$ cat src/rtl/dll_pkg.sv
// Shared definitions for the early/late symbol-timing loop: phase slots,
// controller states and the saturating magnitude used by the detector.
package dll_pkg;

    localparam logic [1:0] PH_EARLY = 2'd0;
    localparam logic [1:0] PH_LATE  = 2'd2;
    localparam logic [1:0] PH_STB   = 2'd3;

    typedef enum logic [1:0] {
        ST_ACCUM   = 2'd0,
        ST_DECIDE  = 2'd1,
        ST_HOLDOFF = 2'd2
    } dll_state_e;

    // |x| limited to 15 bits of magnitude so -32768 cannot wrap back negative.
    function automatic logic [15:0] sat_abs(input logic signed [15:0] x);
        logic [15:0] r;
        if (x == 16'sh8000) begin
            r = 16'h7fff;
        end else if (x < 16'sd0) begin
            r = $unsigned(-x);
        end else begin
            r = $unsigned(x);
        end
        return r;
    endfunction

endpackage

$ cat src/rtl/el_timing_loop_if.sv
// Sampler/demod side of the symbol DLL: samples in, phase/strobe/status out.
// Samples are qualified by ph_out==3 (sym_stb); there is no back-pressure.
interface el_timing_loop_if
    import dll_pkg::*;
#(
    parameter int ACC_W = 21
);
    logic signed [15:0]      s_e;
    logic signed [15:0]      s_d;
    logic [1:0]              ph_out;
    logic                    sym_stb;
    logic                    adj_adv;
    logic                    adj_ret;
    logic                    lock;
    logic signed [ACC_W-1:0] ted_out;
    dll_state_e              state_dbg;

    modport master (
        output s_e, s_d,
        input  ph_out, sym_stb, adj_adv, adj_ret, lock, ted_out, state_dbg
    );

    modport slave (
        input  s_e, s_d,
        output ph_out, sym_stb, adj_adv, adj_ret, lock, ted_out, state_dbg
    );

endinterface

$ cat src/rtl/el_ted_abs.sv
// Non-coherent early-late detector datapath: |early| - |late| with saturating
// magnitudes, giving a 17-bit signed error per symbol.
module el_ted_abs
    import dll_pkg::*;
(
    input  logic signed [15:0] s_e_i,
    input  logic signed [15:0] s_d_i,
    output logic signed [16:0] diff_o
);

    logic [15:0] mag_e;
    logic [15:0] mag_d;

    always_comb begin
        mag_e  = sat_abs(s_e_i);
        mag_d  = sat_abs(s_d_i);
        diff_o = $signed({1'b0, mag_e}) - $signed({1'b0, mag_d});
    end

endmodule

$ cat src/rtl/el_timing_loop.sv
// Symbol DLL controller: accumulates early-late error over ACC_LEN symbols,
// then advances, retards or holds the 4x sampling phase and tracks lock.
module el_timing_loop
    import dll_pkg::*;
#(
    parameter int          ACC_LEN     = 16,
    parameter int unsigned THRESH      = 4096,
    parameter int          HOLDOFF_SYM = 8,
    parameter int          LOCK_WIN    = 4
) (
    input  logic             clk4,
    input  logic             reset,
    el_timing_loop_if.slave  bus
);

    localparam int ACC_W  = 17 + $clog2(ACC_LEN);
    localparam int SYM_W  = $clog2(ACC_LEN);
    localparam int HOLD_W = (HOLDOFF_SYM > 1) ? $clog2(HOLDOFF_SYM) : 1;
    localparam int LC_W   = $clog2(LOCK_WIN + 1);

    localparam logic [SYM_W-1:0]  SYM_LAST  = SYM_W'(ACC_LEN - 1);
    localparam logic [HOLD_W-1:0] HOLD_LAST = HOLD_W'(HOLDOFF_SYM - 1);
    localparam logic [LC_W-1:0]   LOCK_MAX  = LC_W'(LOCK_WIN);
    localparam logic signed [33:0] THR_P    = 34'(THRESH);
    localparam logic signed [33:0] THR_N    = -THR_P;

    dll_state_e              state_q, state_d;
    logic [1:0]              ph_q, ph_d;
    logic signed [ACC_W-1:0] acc_q, acc_d;
    logic signed [ACC_W-1:0] ted_q, ted_d;
    logic [SYM_W-1:0]        sym_cnt_q, sym_cnt_d;
    logic [HOLD_W-1:0]       hold_cnt_q, hold_cnt_d;
    logic [LC_W-1:0]         lock_cnt_q, lock_cnt_d;
    logic                    lock_q, lock_d;
    logic                    adv_q, adv_d;
    logic                    ret_q, ret_d;

    logic signed [16:0]      diff;
    logic signed [33:0]      acc_wide;
    logic                    stb;

    el_ted_abs u_ted (
        .s_e_i  (bus.s_e),
        .s_d_i  (bus.s_d),
        .diff_o (diff)
    );

    assign stb      = (ph_q == PH_STB);
    assign acc_wide = 34'(acc_q);

    always_ff @(posedge clk4) begin
        if (!reset) begin
            state_q    <= ST_ACCUM;
            ph_q       <= PH_EARLY;
            acc_q      <= '0;
            ted_q      <= '0;
            sym_cnt_q  <= '0;
            hold_cnt_q <= '0;
            lock_cnt_q <= '0;
            lock_q     <= 1'b0;
            adv_q      <= 1'b0;
            ret_q      <= 1'b0;
        end else begin
            state_q    <= state_d;
            ph_q       <= ph_d;
            acc_q      <= acc_d;
            ted_q      <= ted_d;
            sym_cnt_q  <= sym_cnt_d;
            hold_cnt_q <= hold_cnt_d;
            lock_cnt_q <= lock_cnt_d;
            lock_q     <= lock_d;
            adv_q      <= adv_d;
            ret_q      <= ret_d;
        end
    end

    always_comb begin
        state_d    = state_q;
        ph_d       = ph_q + 2'd1;
        acc_d      = acc_q;
        ted_d      = ted_q;
        sym_cnt_d  = sym_cnt_q;
        hold_cnt_d = hold_cnt_q;
        lock_cnt_d = lock_cnt_q;
        lock_d     = lock_q;
        adv_d      = 1'b0;
        ret_d      = 1'b0;

        unique case (state_q)
            ST_ACCUM: begin
                if (stb) begin
                    acc_d = acc_q + ACC_W'(diff);
                    if (sym_cnt_q == SYM_LAST) begin
                        sym_cnt_d = '0;
                        state_d   = ST_DECIDE;
                    end else begin
                        sym_cnt_d = sym_cnt_q + SYM_W'(1);
                    end
                end
            end

            // Entered with ph==0; advance skips a phase, retard repeats one.
            ST_DECIDE: begin
                ted_d = acc_q;
                acc_d = '0;
                if (acc_wide > THR_P) begin
                    adv_d = 1'b1;
                    ph_d  = ph_q + 2'd2;
                end else if (acc_wide < THR_N) begin
                    ret_d = 1'b1;
                    ph_d  = ph_q;
                end
                if (adv_d || ret_d) begin
                    lock_cnt_d = '0;
                    lock_d     = 1'b0;
                    state_d    = ST_HOLDOFF;
                end else begin
                    if (lock_cnt_q != LOCK_MAX) begin
                        lock_cnt_d = lock_cnt_q + LC_W'(1);
                    end
                    if (lock_cnt_d == LOCK_MAX) begin
                        lock_d = 1'b1;
                    end
                    state_d = ST_ACCUM;
                end
            end

            ST_HOLDOFF: begin
                if (stb) begin
                    if (hold_cnt_q == HOLD_LAST) begin
                        hold_cnt_d = '0;
                        sym_cnt_d  = '0;
                        state_d    = ST_ACCUM;
                    end else begin
                        hold_cnt_d = hold_cnt_q + HOLD_W'(1);
                    end
                end
            end

            default: begin
                state_d = ST_ACCUM;
            end
        endcase
    end

    assign bus.ph_out    = ph_q;
    assign bus.sym_stb   = stb;
    assign bus.adj_adv   = adv_q;
    assign bus.adj_ret   = ret_q;
    assign bus.lock      = lock_q;
    assign bus.ted_out   = ted_q;
    assign bus.state_dbg = state_q;

endmodule

$ cat src/flat_wrapper.sv
// flat-port wrapper written by rule: the top's interface ports become plain ports
module el_timing_loop_flat import dll_pkg::*;
#(
    parameter int          ACC_LEN     = 16,
    parameter int unsigned THRESH      = 4096,
    parameter int          HOLDOFF_SYM = 8,
    parameter int          LOCK_WIN    = 4
)
  (clk4, reset, bus_s_e, bus_s_d, bus_ph_out, bus_sym_stb, bus_adj_adv, bus_adj_ret, bus_lock, bus_ted_out, bus_state_dbg);
  el_timing_loop_if #(.ACC_W((21))) bus_i ();
  input  logic clk4;
  input  logic reset;
  input wire logic [$bits(bus_i.s_e)-1:0] bus_s_e;
  input wire logic [$bits(bus_i.s_d)-1:0] bus_s_d;
  output wire logic [$bits(bus_i.ph_out)-1:0] bus_ph_out;
  output wire logic [$bits(bus_i.sym_stb)-1:0] bus_sym_stb;
  output wire logic [$bits(bus_i.adj_adv)-1:0] bus_adj_adv;
  output wire logic [$bits(bus_i.adj_ret)-1:0] bus_adj_ret;
  output wire logic [$bits(bus_i.lock)-1:0] bus_lock;
  output wire logic [$bits(bus_i.ted_out)-1:0] bus_ted_out;
  output wire logic [$bits(bus_i.state_dbg)-1:0] bus_state_dbg;
  assign bus_i.s_e = bus_s_e;
  assign bus_i.s_d = bus_s_d;
  assign bus_ph_out = bus_i.ph_out;
  assign bus_sym_stb = bus_i.sym_stb;
  assign bus_adj_adv = bus_i.adj_adv;
  assign bus_adj_ret = bus_i.adj_ret;
  assign bus_lock = bus_i.lock;
  assign bus_ted_out = bus_i.ted_out;
  assign bus_state_dbg = bus_i.state_dbg;
  el_timing_loop #(.ACC_LEN(ACC_LEN), .THRESH(THRESH), .HOLDOFF_SYM(HOLDOFF_SYM), .LOCK_WIN(LOCK_WIN)) u_core (.clk4(clk4), .reset(reset), .bus(bus_i));
endmodule
$ cat config.mk
export PLATFORM = ihp-sg13g2
export DESIGN_NAME = el_timing_loop_flat
export DESIGN_NICKNAME = d
export VERILOG_FILES = /design/src/rtl/dll_pkg.sv /design/src/rtl/el_timing_loop_if.sv /design/src/rtl/el_ted_abs.sv /design/src/rtl/el_timing_loop.sv /design/src/flat_wrapper.sv
export SDC_FILE = /design/constraint.sdc
export NUM_CORES = 1
export LEC_CHECK = 0
export BUFFER_PORTS_ARGS = -buffer_cell sg13g2_buf_1
export CAP_MARGIN = 10
export CELL_PAD_IN_SITES_DETAIL_PLACEMENT = 0
export CELL_PAD_IN_SITES_GLOBAL_PLACEMENT = 1
export CORE_UTILIZATION = 50
export DETAILED_ROUTE_END_ITERATION = 8
export GPL_ROUTABILITY_DRIVEN = 1
export PLACE_DENSITY = 0.88
export SLEW_MARGIN = 10
export SYNTH_ARGS = -nofsm -noshare
export SYNTH_HDL_FRONTEND = slang
export SYNTH_SLANG_ARGS = --single-unit
export TNS_END_PERCENT = 1
$ cat constraint.sdc
create_clock -name clk4 -period 9.5 [get_ports clk4]
set_clock_uncertainty 0.1 [all_clocks]
set_input_delay 2.85 -clock clk4 [delete_from_list [all_inputs] [get_ports clk4]]
set_output_delay 2.85 -clock clk4 [all_outputs]
set_load 0.01 [all_outputs]
* Word-level counts from Yosys, hierarchy flattened *
Cells that the tools add are included.

storage, ports and cells
  bits in registers = 59
  latch bits = 0
  RAM bits = 0
  memory bits (read-only) = 0
  output and inout port bits = 29
  logic and storage cells = 80
  memories = 0

cells by class
  add/subtract/negate cells = 9
  $mul = 0
  divide/modulo/power cells = 0
  $lt $le $gt $ge = 4
  equality and inequality tests = 14
  shift operators = 0
  mux-type cells = 32
  bitwise logic cells = 0
  reduce and logical (&&, ||, !) cells = 11

operator list
  operator                                                                 number
  16-bit two-way mux                                                       4
  21-bit case mux with 2 select lines                                      1
  16-bit equality test (second input constant)                             2
  16-bit by 1-bit < comparator with 1-bit output (second input constant)   2
  16-bit negation                                                          2
  21-bit by 17-bit adder with 21-bit output                                1
  21-bit by 14-bit > comparator with 1-bit output (second input constant)  1
  21-bit by 13-bit < comparator with 1-bit output (second input constant)  1
  21-bit two-way mux                                                       1
  16-bit by 16-bit subtractor with 17-bit output                           1
  2-bit two-way mux                                                        8
  4-bit two-way mux                                                        4
  3-bit two-way mux                                                        5
  4-bit case mux with 2 select lines                                       1
  2-bit AND reduction                                                      4
  4-bit AND reduction                                                      2
  1-bit two-way mux                                                        7
  3-bit by 1-bit adder with 3-bit output (second input constant)           2
  3-bit equality test (second input constant)                              2
  2-bit case mux with 3 select lines                                       1
  2-bit nonzero test                                                       3
  4-bit by 1-bit adder with 4-bit output (second input constant)           1
  2-bit equality test (second input constant)                              2
  4-bit equality test (second input constant)                              1
  other kinds (9)                                                          11

* Longest topological paths before layout *
Gate-level depths: netlist of the first run.

  word-level depth = 10
  depth in mapped cells = 27
  gate-level depth less buffers = 19

* Cells and area by module *
Synthesis of the first run repeated with hierarchy kept, for this count alone.

unflattened totals
  cells, all modules = 830
  area total of the unflattened synthesis = 10638.9 sq um

modules (own cells, without submodules)
  module          times used  cells each  area an instance (sq um)  seq. area each (sq um)
  el_timing_loop  1           466         6780.0                    2890.3
  el_ted_abs      1           364         3858.9                    0.0

* Worst setup path before layout of the first run *
Ideal clock, no wire load.

  kind = in2reg
  start = input port bus_s_d[0]
  end = register u_core.acc_q[18]
  arrival time = 5.996 ns
  data required time = 9.281 ns
  setup slack = 3.285 ns
  stages = 27
  path buffers = 8
  cell sequence = buf_2 > or4_1 > buf_4 > or2_1 > buf_4 > o21ai_1 > buf_2 > a22oi_1 > buf_2 > or2_1 > a221oi_1 > buf_4 > nor3_1 > nor3_2 > a221oi_1 > buf_2 > o21ai_1 > xor2_1 > and2_1 > nor4_1 > nor4_2 > nor4_1 > o21ai_1 > buf_4 > mux2_1 > a21o_1 > a21o_1

between the ends
  cells in the longest elaborated chain, start to end = 7
  elaborated cells between the ends (all ways) = 9

RTL lines
  what                                                                               RTL line                      text
  from (decl)                                                                        flat_wrapper.sv:14            input wire logic [$bits(bus_i.s_d)-1:0] bus_s_d;
  16-bit negation or 16-bit by 1-bit < comparator with 1-bit output (tied branches)  dll_pkg.sv:21, dll_pkg.sv:20
  16-bit two-way mux                                                                 dll_pkg.sv:20                 end else if (x < 16'sd0) begin
  16-bit two-way mux (*)                                                             dll_pkg.sv:18                 if (x == 16'sh8000) begin
  16-bit by 16-bit subtractor with 17-bit output (*)                                 el_ted_abs.sv:17              diff_o = $signed({1'b0, mag_e}) - $signed({1'b0, mag_d});
  21-bit by 17-bit adder with 21-bit output (*)                                      el_timing_loop.sv:92          acc_d = acc_q + ACC_W'(diff);
  21-bit two-way mux (*)                                                             el_timing_loop.sv:91          if (stb) begin
  21-bit case mux with 2 select lines (*)                                            el_timing_loop.sv:89          unique case (state_q)
  to (signal assigned)                                                               el_timing_loop.sv:55          acc_q <= '0;
  to (signal assigned)                                                               el_timing_loop.sv:66          acc_q <= acc_d;
  to (decl)                                                                          el_timing_loop.sv:29          logic signed [ACC_W-1:0] acc_q, acc_d;

Every way passes the cells marked *; elsewhere a longest branch is shown, timed or not. The select of a mux whose other input is x is not followed.
A chain may end at the register's enable or synchronous reset.

* Final worst setup path of the first run *
  start = input port bus_s_e[1]
  end = register u_core.acc_q[16]

between the ends
  cells in the longest elaborated chain, start to end = 7
  elaborated cells between the ends (all ways) = 9

RTL lines
  what                                                                               RTL line                      text
  from (decl)                                                                        flat_wrapper.sv:13            input wire logic [$bits(bus_i.s_e)-1:0] bus_s_e;
  16-bit negation or 16-bit by 1-bit < comparator with 1-bit output (tied branches)  dll_pkg.sv:21, dll_pkg.sv:20
  16-bit two-way mux                                                                 dll_pkg.sv:20
  16-bit two-way mux (*)                                                             dll_pkg.sv:18
  16-bit by 16-bit subtractor with 17-bit output (*)                                 el_ted_abs.sv:17
  21-bit by 17-bit adder with 21-bit output (*)                                      el_timing_loop.sv:92
  21-bit two-way mux (*)                                                             el_timing_loop.sv:91
  21-bit case mux with 2 select lines (*)                                            el_timing_loop.sv:89

Marked as above.

==> results of run 1 <==
-- state kept, by name (all words and copies together), names as in the netlist --
signal                flops
u_core.bus.adj_ret        1
u_core.bus.ph_out         2
u_core.bus.state_dbg      2
u_core.bus.lock           1
u_core.hold_cnt_q         3
u_core.bus.adj_adv        1
u_core.bus.ted_out       21
u_core.acc_q             21
u_core.lock_cnt_q         3
u_core.sym_cnt_q          4
-- per-stage QoR --
stage	total power, W	util	std cells
final	0.000892	0.581	948
after global routing	0.000929	0.581	948
after CTS	0.000894	0.581	948
after detailed placement	0.000541	0.542	926
after global placement	0.000535	0.542	926
after floorplan	0.000509	-	899
-- cell families (layout without fill, tap and decap cells) --
group	after synthesis	in the layout
other cells	1	59
simple gates	397	397
xor+xnor	60	60
buf+inv	106	155
compound gates	207	207
flops	59	59
mux	11	11
-- path summary, 6_finish.rpt --
kind | slack, ps | startpoint | cells past startpoint | endpoint
hold reg to reg | 180 | u_core.sym_cnt_q[3] | 2 | u_core.bus.state_dbg[0]
setup reg to reg | 6120 | u_core.acc_q[1] | 16 | u_core.acc_q[16]
setup / recovery | 2430 | bus_s_e[1] | 21 | u_core.acc_q[16]
hold / removal | 180 | u_core.sym_cnt_q[3] | 2 | u_core.bus.state_dbg[0]
-- area by class of cell --
cell class	count	share of cell area
sequential	59	0.247
clock inverter	5	0.00233
inverter	31	0.0144
clock buffer	17	0.0641
timing repair buffer	102	0.0633
multi-input combinational	675	0.572
tie	59	0.0366
-- routing by layer --
metal / vias up / global-route usage
Metal1: 3089 / -
Metal2: 2680 / 0.248
Metal3: 184 / 0.127
Metal4: 0 / 0.00309
Metal5: - / 0
-- cell usage in the layout, fill, tap and decap left out --
cell type        instances
sg13g2_o21ai_1          72
sg13g2_a22oi_1          21
sg13g2_and3_2            2
sg13g2_buf_16           16
sg13g2_or4_1             6
sg13g2_a21oi_1          67
sg13g2_buf_1           102
sg13g2_nor2b_1           7
sg13g2_xor2_1           25
sg13g2_nor4_1           19
sg13g2_nor4_2            4
sg13g2_nand4_1          11
sg13g2_a221oi_1         22
sg13g2_a21oi_2           1
sg13g2_mux2_1           11
sg13g2_or3_1             9
sg13g2_nand2_2           2
sg13g2_nand2_1         116
sg13g2_nor3_2            1
sg13g2_nand2b_1         21
sg13g2_and4_1            3
sg13g2_nand3_1          22
sg13g2_dfrbpq_1         59
sg13g2_nand3b_1         10
sg13g2_xnor2_1          35
sg13g2_inv_1            36
sg13g2_and3_1            5
sg13g2_tiehi            59
sg13g2_nor2_1           87
sg13g2_a21o_1           24
sg13g2_or2_1            25
sg13g2_buf_8             1
sg13g2_and2_1           21
sg13g2_nor3_1           26
-- cells in the mapped netlist, types with 9 or more instances --
| master | instances | area (sq um) |
|---|---|---|
| sg13g2_a21o_1 | 24 | 305 |
| sg13g2_a21oi_1 | 67 | 608 |
| sg13g2_a221oi_1 | 22 | 319 |
| sg13g2_a22oi_1 | 21 | 228 |
| sg13g2_and2_1 | 21 | 191 |
| sg13g2_buf_1 | 38 | 276 |
| sg13g2_buf_2 | 25 | 227 |
| sg13g2_buf_4 | 11 | 160 |
| sg13g2_dfrbpq_1 | 59 | 2890 |
| sg13g2_inv_1 | 31 | 169 |
| sg13g2_mux2_1 | 11 | 200 |
| sg13g2_nand2_1 | 116 | 842 |
| sg13g2_nand2b_1 | 21 | 191 |
| sg13g2_nand3_1 | 22 | 200 |
| sg13g2_nand3b_1 | 10 | 127 |
| sg13g2_nand4_1 | 11 | 120 |
| sg13g2_nor2_1 | 87 | 631 |
| sg13g2_nor3_1 | 26 | 236 |
| sg13g2_nor4_1 | 19 | 207 |
| sg13g2_o21ai_1 | 72 | 653 |
| sg13g2_or2_1 | 25 | 227 |
| sg13g2_or3_1 | 9 | 114 |
| sg13g2_xnor2_1 | 35 | 508 |
| sg13g2_xor2_1 | 25 | 363 |
-- worst max-delay path: cells and delay by family --
family / cells / cell delay, ps
AND/OR/NAND/NOR: 7 / 1430
AO/OA/AOI/OAI: 10 / 2050
multiplexers: 1 / 270
XOR/XNOR: 1 / 190
buffers and inverters: 2 / 340
-- power breakdown --
part	internal [W]	total (W)	switching, W
Sequential	0.000347	0.000354	0.00000729
Clock	0.000253	0.000351	0.0000974
Combinational	0.0000721	0.000187	0.000115
==> results.rst, run 1 <==
.. list-table::
   :header-rows: 1

   * - Metric
     - Value
   * - Routability congestion estimate
     - 0.492
   * - CP required
     - 9580 ps
   * - Arrival time at the worst endpoint
     - 7150 ps
   * - Leakage power
     - 576 nW
   * - Die Outline Area
     - 32200 sq um
   * - Metal3 WL post-DR
     - 8340 um
   * - Syn Inst Count
     - 841
   * - Longest individual stage delay on the worst path
     - 380 ps
   * - Pin count of the biggest net entering global routing
     - 17
   * - Cell area after layout
     - 11700 sq um
   * - Total count of hold-check failures in the final report
     - 0
   * - Total of buffers placed on input and output ports
     - 62
   * - Slowest cell on the critical path
     - sg13g2_o21ai_1
   * - Peak supply drop
     - 1.28 mV
   * - Cell area power density
     - 76.2 nW/um^2
   * - Critical path launch point type
     - input pin
   * - Place WS
     - 2200 ps
   * - Clk buf depth
     - 2
   * - Max Freq
     - 142 MHz
   * - Number of CTS-inserted buffers
     - 17
   * - Cell-by-cell listing of the critical path
     - buf_1, or4_1, nor4_2, buf_1, a221oi_1, a22oi_1, and3_2, a221oi_1, o21ai_1, nand3_1, a221oi_1, o21ai_1, a21oi_1, xnor2_1, nand2_1, nor4_2, nor4_1, o21ai_1, mux2_1, a21o_1, a21o_1
   * - Resized cells post-CTS
     - 0
   * - Metal2 Routed Length
     - 12100 um
   * - Area overhead of the layout relative to synthesis
     - 12.0%
   * - Max-fanout violation count
     - 1
   * - 1st-pass router iterations
     - 4
   * - # DRC
     - 0
   * - Total routed wirelength
     - 21400 um
   * - Fill cell total of the finished layout
     - 1166
   * - Synth Register Bits
     - 59
   * - Clk Latency, worst-skew pair
     - 290 ps
   * - Fraction of the mapped netlist area in compound gates
     - 0.204
   * - Number of antenna cells inserted
     - 0
   * - Cell Area, Placed
     - 10900 sq um
   * - DRC marker count from the first detailed-route iteration
     - 364
   * - Top FF cell, synth
     - sg13g2_dfrbpq_1
   * - FF+latch area
     - 2890 sq um
   * - CORE AREA
     - 20100 sq um
   * - First-pass GRT wire length
     - 34800 um
   * - Vias
     - 5953
   * - Top routing layer in use
     - Metal4
   * - Top-level port count
     - 63
   * - Antenna violations before repair
     - 0
   * - Mean instance size in the synthesized netlist
     - 12.4 sq um
   * - Relative max-transition margin
     - 0.825
   * - Share of cells above drive strength 1
     - 0.0285
   * - Simple-gate share of the synthesized area
     - 0.334
   * - Final global-route overflow total
     - 0
   * - Post-synth cell types
     - 35
   * - Netlist area before placement
     - 10400 sq um
   * - HPWL reported at the end of detailed placement
     - 17200 um
   * - Clk slew on worst S/H paths
     - 30 ps
   * - Htree depth
     - 4
   * - Largest family of logic cells by synthesized area
     - simple AND/OR/NAND/NOR gates
   * - Number of placement rows
     - 37
   * - Die extent in y
     - 180 um
   * - Setup repair after global routing missed its margin
     - no
   * - Minimum hold slack
     - 184 ps
   * - Mux cell area share after synthesis
     - 0.0191
   * - Total negative slack
     - 0 ps
   * - Violated checks
     - max-fanout violations
   * - Least-Margin Pin Slew
     - 440 ps
   * - Seq/Total Area, Yosys
     - 0.277
   * - Clock tree from TritonCTS
     - built
   * - Ratio of final minimum period to clock period
     - 0.744
   * - WL Metal4
     - 944 um
   * - Final-stage net count
     - 979
   * - Hold_buf cts
     - 0
   * - Tap Cells
     - 0
   * - Class of the worst hold path
     - reg2reg
   * - Max Cap Violations
     - 0
   * - Maximum fanout encountered on the critical timing path
     - 8
   * - Number of setup violations in the final report
     - 0
   * - Outcome
     - complete, but fails checks
   * - Via count of the first global-routing pass
     - 5649
   * - Horizontal die dimension
     - 180 um
   * - Critical setup path kind
     - in2reg
   * - Ys Warns
     - 1
   * - Setup ws final
     - 2430 ps
   * - Fraction of synthesized cell area in xor and xnor cells
     - 0.0834
   * - GRT Overall Usage
     - 0.0910
   * - Clock root buffer
     - sg13g2_buf_8
   * - Post CTS Setup Buffer Count
     - 0
   * - Endpoint kind of the worst setup timing path
     - register
   * - Wirelength per Cell
     - 22.6 um
   * - Area used by multi-input combinational logic
     - 6690 sq um
   * - Post-route minimum period
     - 7070 ps
   * - Routed vias/inst
     - 6.28
   * - Count of clock tree sinks
     - 59
   * - Final slew viol count
     - 0
   * - Initial Utilization
     - 0.519
   * - Antenna Violating Nets Remaining
     - 0
Power figures use the tool's default switching activity.
==> inputs of run 2 (changes only) <==
--- a/config.mk
+++ b/config.mk
@@ -9,10 +9,10 @@
 export CAP_MARGIN = 10
 export CELL_PAD_IN_SITES_DETAIL_PLACEMENT = 0
 export CELL_PAD_IN_SITES_GLOBAL_PLACEMENT = 1
-export CORE_UTILIZATION = 50
+export CORE_UTILIZATION = 42
 export DETAILED_ROUTE_END_ITERATION = 8
 export GPL_ROUTABILITY_DRIVEN = 1
-export PLACE_DENSITY = 0.88
+export PLACE_DENSITY = 0.78
 export SLEW_MARGIN = 10
 export SYNTH_ARGS = -nofsm -noshare
 export SYNTH_HDL_FRONTEND = slang
==> constraint.sdc (replaced) <==
create_clock -name clk4 -period 6.1 [get_ports clk4]
set_clock_uncertainty 0.1 [all_clocks]
set_input_delay 1.83 -clock clk4 [delete_from_list [all_inputs] [get_ports clk4]]
set_output_delay 1.83 -clock clk4 [all_outputs]
set_load 0.01 [all_outputs]
==> run 2 against run 1 <==
The run still ends with max-fanout violations unresolved. Non-clock buffer count increased by 9. Combinational power grew 54%. First-iteration DRC count down 7.4%. Total power grew 54%. Global-route usage fell by 1.4 points. Clock-buffer cell count unchanged. Routed wire length down 4.4%. Via count is 4.9% lower. Sequential cell count stayed put. Clock power up 53%. Critical path depth shrank 1. Die area rose by 15%.
==> results.rst, run 2 (synthesis gave the netlist of run 1 again) <==
.. list-table::
   :header-rows: 1

   * - Metric
     - Value
   * - Outcome
     - complete, but fails checks
   * - Violated checks
     - max-fanout violations
   * - Sw frac
     - 0.239
   * - First-pass GRT wire length
     - 34100 um
   * - DRC marker count from the first detailed-route iteration
     - 337
   * - Clk slew on worst S/H paths
     - 30 ps
   * - Setup ws final
     - 458 ps
   * - Routed vias/inst
     - 5.92
   * - Final-stage net count
     - 988
   * - Arrival time at the worst endpoint
     - 5720 ps
   * - Die Outline Area
     - 37100 sq um
   * - Hold_buf cts
     - 0
   * - Leading cell types in the layout, fill and taps excluded
     - sg13g2_nand2_1, sg13g2_buf_1, sg13g2_nor2_1, sg13g2_o21ai_1, sg13g2_a21oi_1
   * - Critical path launch point type
     - input pin
   * - Routability congestion estimate
     - 0.483
   * - Clock root buffer
     - sg13g2_buf_8
   * - Max-fanout violation count
     - 1
   * - Most frequent standard cell in the layout excluding fill and tap cells
     - sg13g2_nand2_1
   * - Total negative slack
     - 0 ps
   * - Relative max-transition margin
     - 0.820
   * - Final slew viol count
     - 0
   * - HPWL reported at the end of detailed placement
     - 16600 um
   * - Critical setup path kind
     - in2reg
   * - # DRC
     - 0
   * - Peak supply drop
     - 2.37 mV
   * - Class of the worst hold path
     - reg2reg
   * - Endpoint kind of the worst setup timing path
     - register
   * - Area overhead of the layout relative to synthesis
     - 12.6%
   * - Antenna violations before repair
     - 0
   * - Setup repair after global routing missed its margin
     - no
   * - Clock tree from TritonCTS
     - built
   * - Comb pwr share
     - 0.209
   * - Vias
     - 5661
   * - Post-route minimum period
     - 5640 ps
   * - Total power consumption of the routed design
     - 0.00138 W
   * - Number of setup violations in the final report
     - 0
   * - Cell area power density
     - 117 nW/um^2
   * - GRT Overall Usage
     - 0.0767
   * - Count of clock tree sinks
     - 59
   * - Share of cells above drive strength 1
     - 0.0293
   * - Top-level port count
     - 63
   * - Tap Cells
     - 0
   * - Initial Utilization
     - 0.429
   * - Number of antenna cells inserted
     - 0
   * - Total count of hold-check failures in the final report
     - 0
   * - Net Switching
     - 0.000328 W
   * - Resized cells post-CTS
     - 0
   * - Clk buf depth
     - 2
   * - Fill cell total of the finished layout
     - 1533
   * - Maximum fanout encountered on the critical timing path
     - 8
   * - Least-Margin Pin Slew
     - 451 ps
   * - Leakage power
     - 825 nW
   * - Die extent in y
     - 193 um
   * - Final global-route overflow total
     - 0
   * - Power share of the clock group
     - 0.390
   * - Post CTS Setup Buffer Count
     - 0
   * - Via count of the first global-routing pass
     - 5702
   * - Wirelength per Cell
     - 21.4 um
   * - CP required
     - 6180 ps
   * - Antenna Violating Nets Remaining
     - 0
   * - Max Cap Violations
     - 0
   * - Share of power burned in registers
     - 0.401
   * - Minimum hold slack
     - 186 ps
   * - Total of buffers placed on input and output ports
     - 62
   * - Number of placement rows
     - 41
   * - Place WS
     - 142 ps
   * - Total routed wirelength
     - 20500 um
   * - Clk Latency, worst-skew pair
     - 290 ps
   * - Horizontal die dimension
     - 193 um
   * - Max Freq
     - 177 MHz
   * - Ratio of final minimum period to clock period
     - 0.925
   * - CORE AREA
     - 24300 sq um
   * - Internal power
     - 0.00105 W
   * - Htree depth
     - 4
   * - Pin count of the biggest net entering global routing
     - 17
   * - 1st-pass router iterations
     - 5
   * - Number of CTS-inserted buffers
     - 17
-- run 2: changes by cell type in the layout (fill, tap and decap cells not counted), sizes merged --
cell | previous run | this run
buf | 119 | 128
-- run 2: per-stage QoR --
step | cells | area (sq um) | utilization
5_1_grt | 957 | 11800 | 0.484
3_5_place_dp | 935 | 11000 | 0.452
4_1_cts | 957 | 11800 | 0.484
2_1_floorplan | 899 | 10900 | -
3_3_place_gp | 935 | 11000 | 0.452
6_report | 957 | 11800 | 0.484
-- run 2: area by class of cell --
| type | instances | area, sq um | area share |
|---|---|---|---|
| multi-input combinational | 675 | 6690 | 0.569 |
| sequential | 59 | 2890 | 0.246 |
| timing repair buffer | 111 | 807 | 0.0686 |
| clock buffer | 17 | 749 | 0.0637 |
| tie | 59 | 428 | 0.0364 |
| inverter | 31 | 169 | 0.0143 |
| clock inverter | 5 | 27.2 | 0.00231 |
-- run 2: metal layers --
| metal | routed length (um) | global-route usage | part of all wire | vias up |
|---|---|---|---|---|
| Metal5 | 0 | 0 | 0 | - |
| Metal4 | 494 | 0 | 0.024 | 0 |
| Metal3 | 8360 | 0.116 | 0.41 | 104 |
| Metal2 | 11600 | 0.200 | 0.57 | 2452 |
| Metal1 | - | - | - | 3105 |
-- run 2: power by group through the flow --
stage          Sequential, W  Clock [W]  Combinational [W]
2_1_floorplan       0.000547          0           0.000246
3_3_place_gp        0.000556          0           0.000286
3_5_place_dp        0.000556          0           0.000286
4_1_cts             0.000552   0.000545           0.000288
5_1_grt             0.000553   0.000563           0.000324
6_report            0.000551   0.000537           0.000288
-- run 2: worst max-delay path, cell delays in order --
cell and delay (ps):
sg13g2_buf_1 110, sg13g2_or4_1 320, sg13g2_nor4_2 350, sg13g2_a21oi_2 210, sg13g2_a22oi_1 230, sg13g2_or2_1 150, sg13g2_a221oi_1 190, sg13g2_o21ai_1 140
sg13g2_nand3_1 160, sg13g2_a221oi_1 240, sg13g2_o21ai_1 150, sg13g2_xor2_1 160, sg13g2_and2_1 120, sg13g2_nor4_1 290, sg13g2_nor3_1 150, sg13g2_a221oi_1 200
sg13g2_o21ai_1 280, sg13g2_mux2_1 200, sg13g2_a21o_1 120, sg13g2_a21o_1 110
-- run 2: path summary, 6_finish.rpt --
kind	end	cells after the start	slack, ps	start
setup / recovery	u_core.acc_q[20]	20	460	bus_s_e[1]
setup reg to reg	u_core.acc_q[20]	16	2930	u_core.acc_q[0]
hold reg to reg	u_core.bus.lock	2	190	u_core.bus.lock
hold / removal	u_core.bus.lock	2	190	u_core.bus.lock
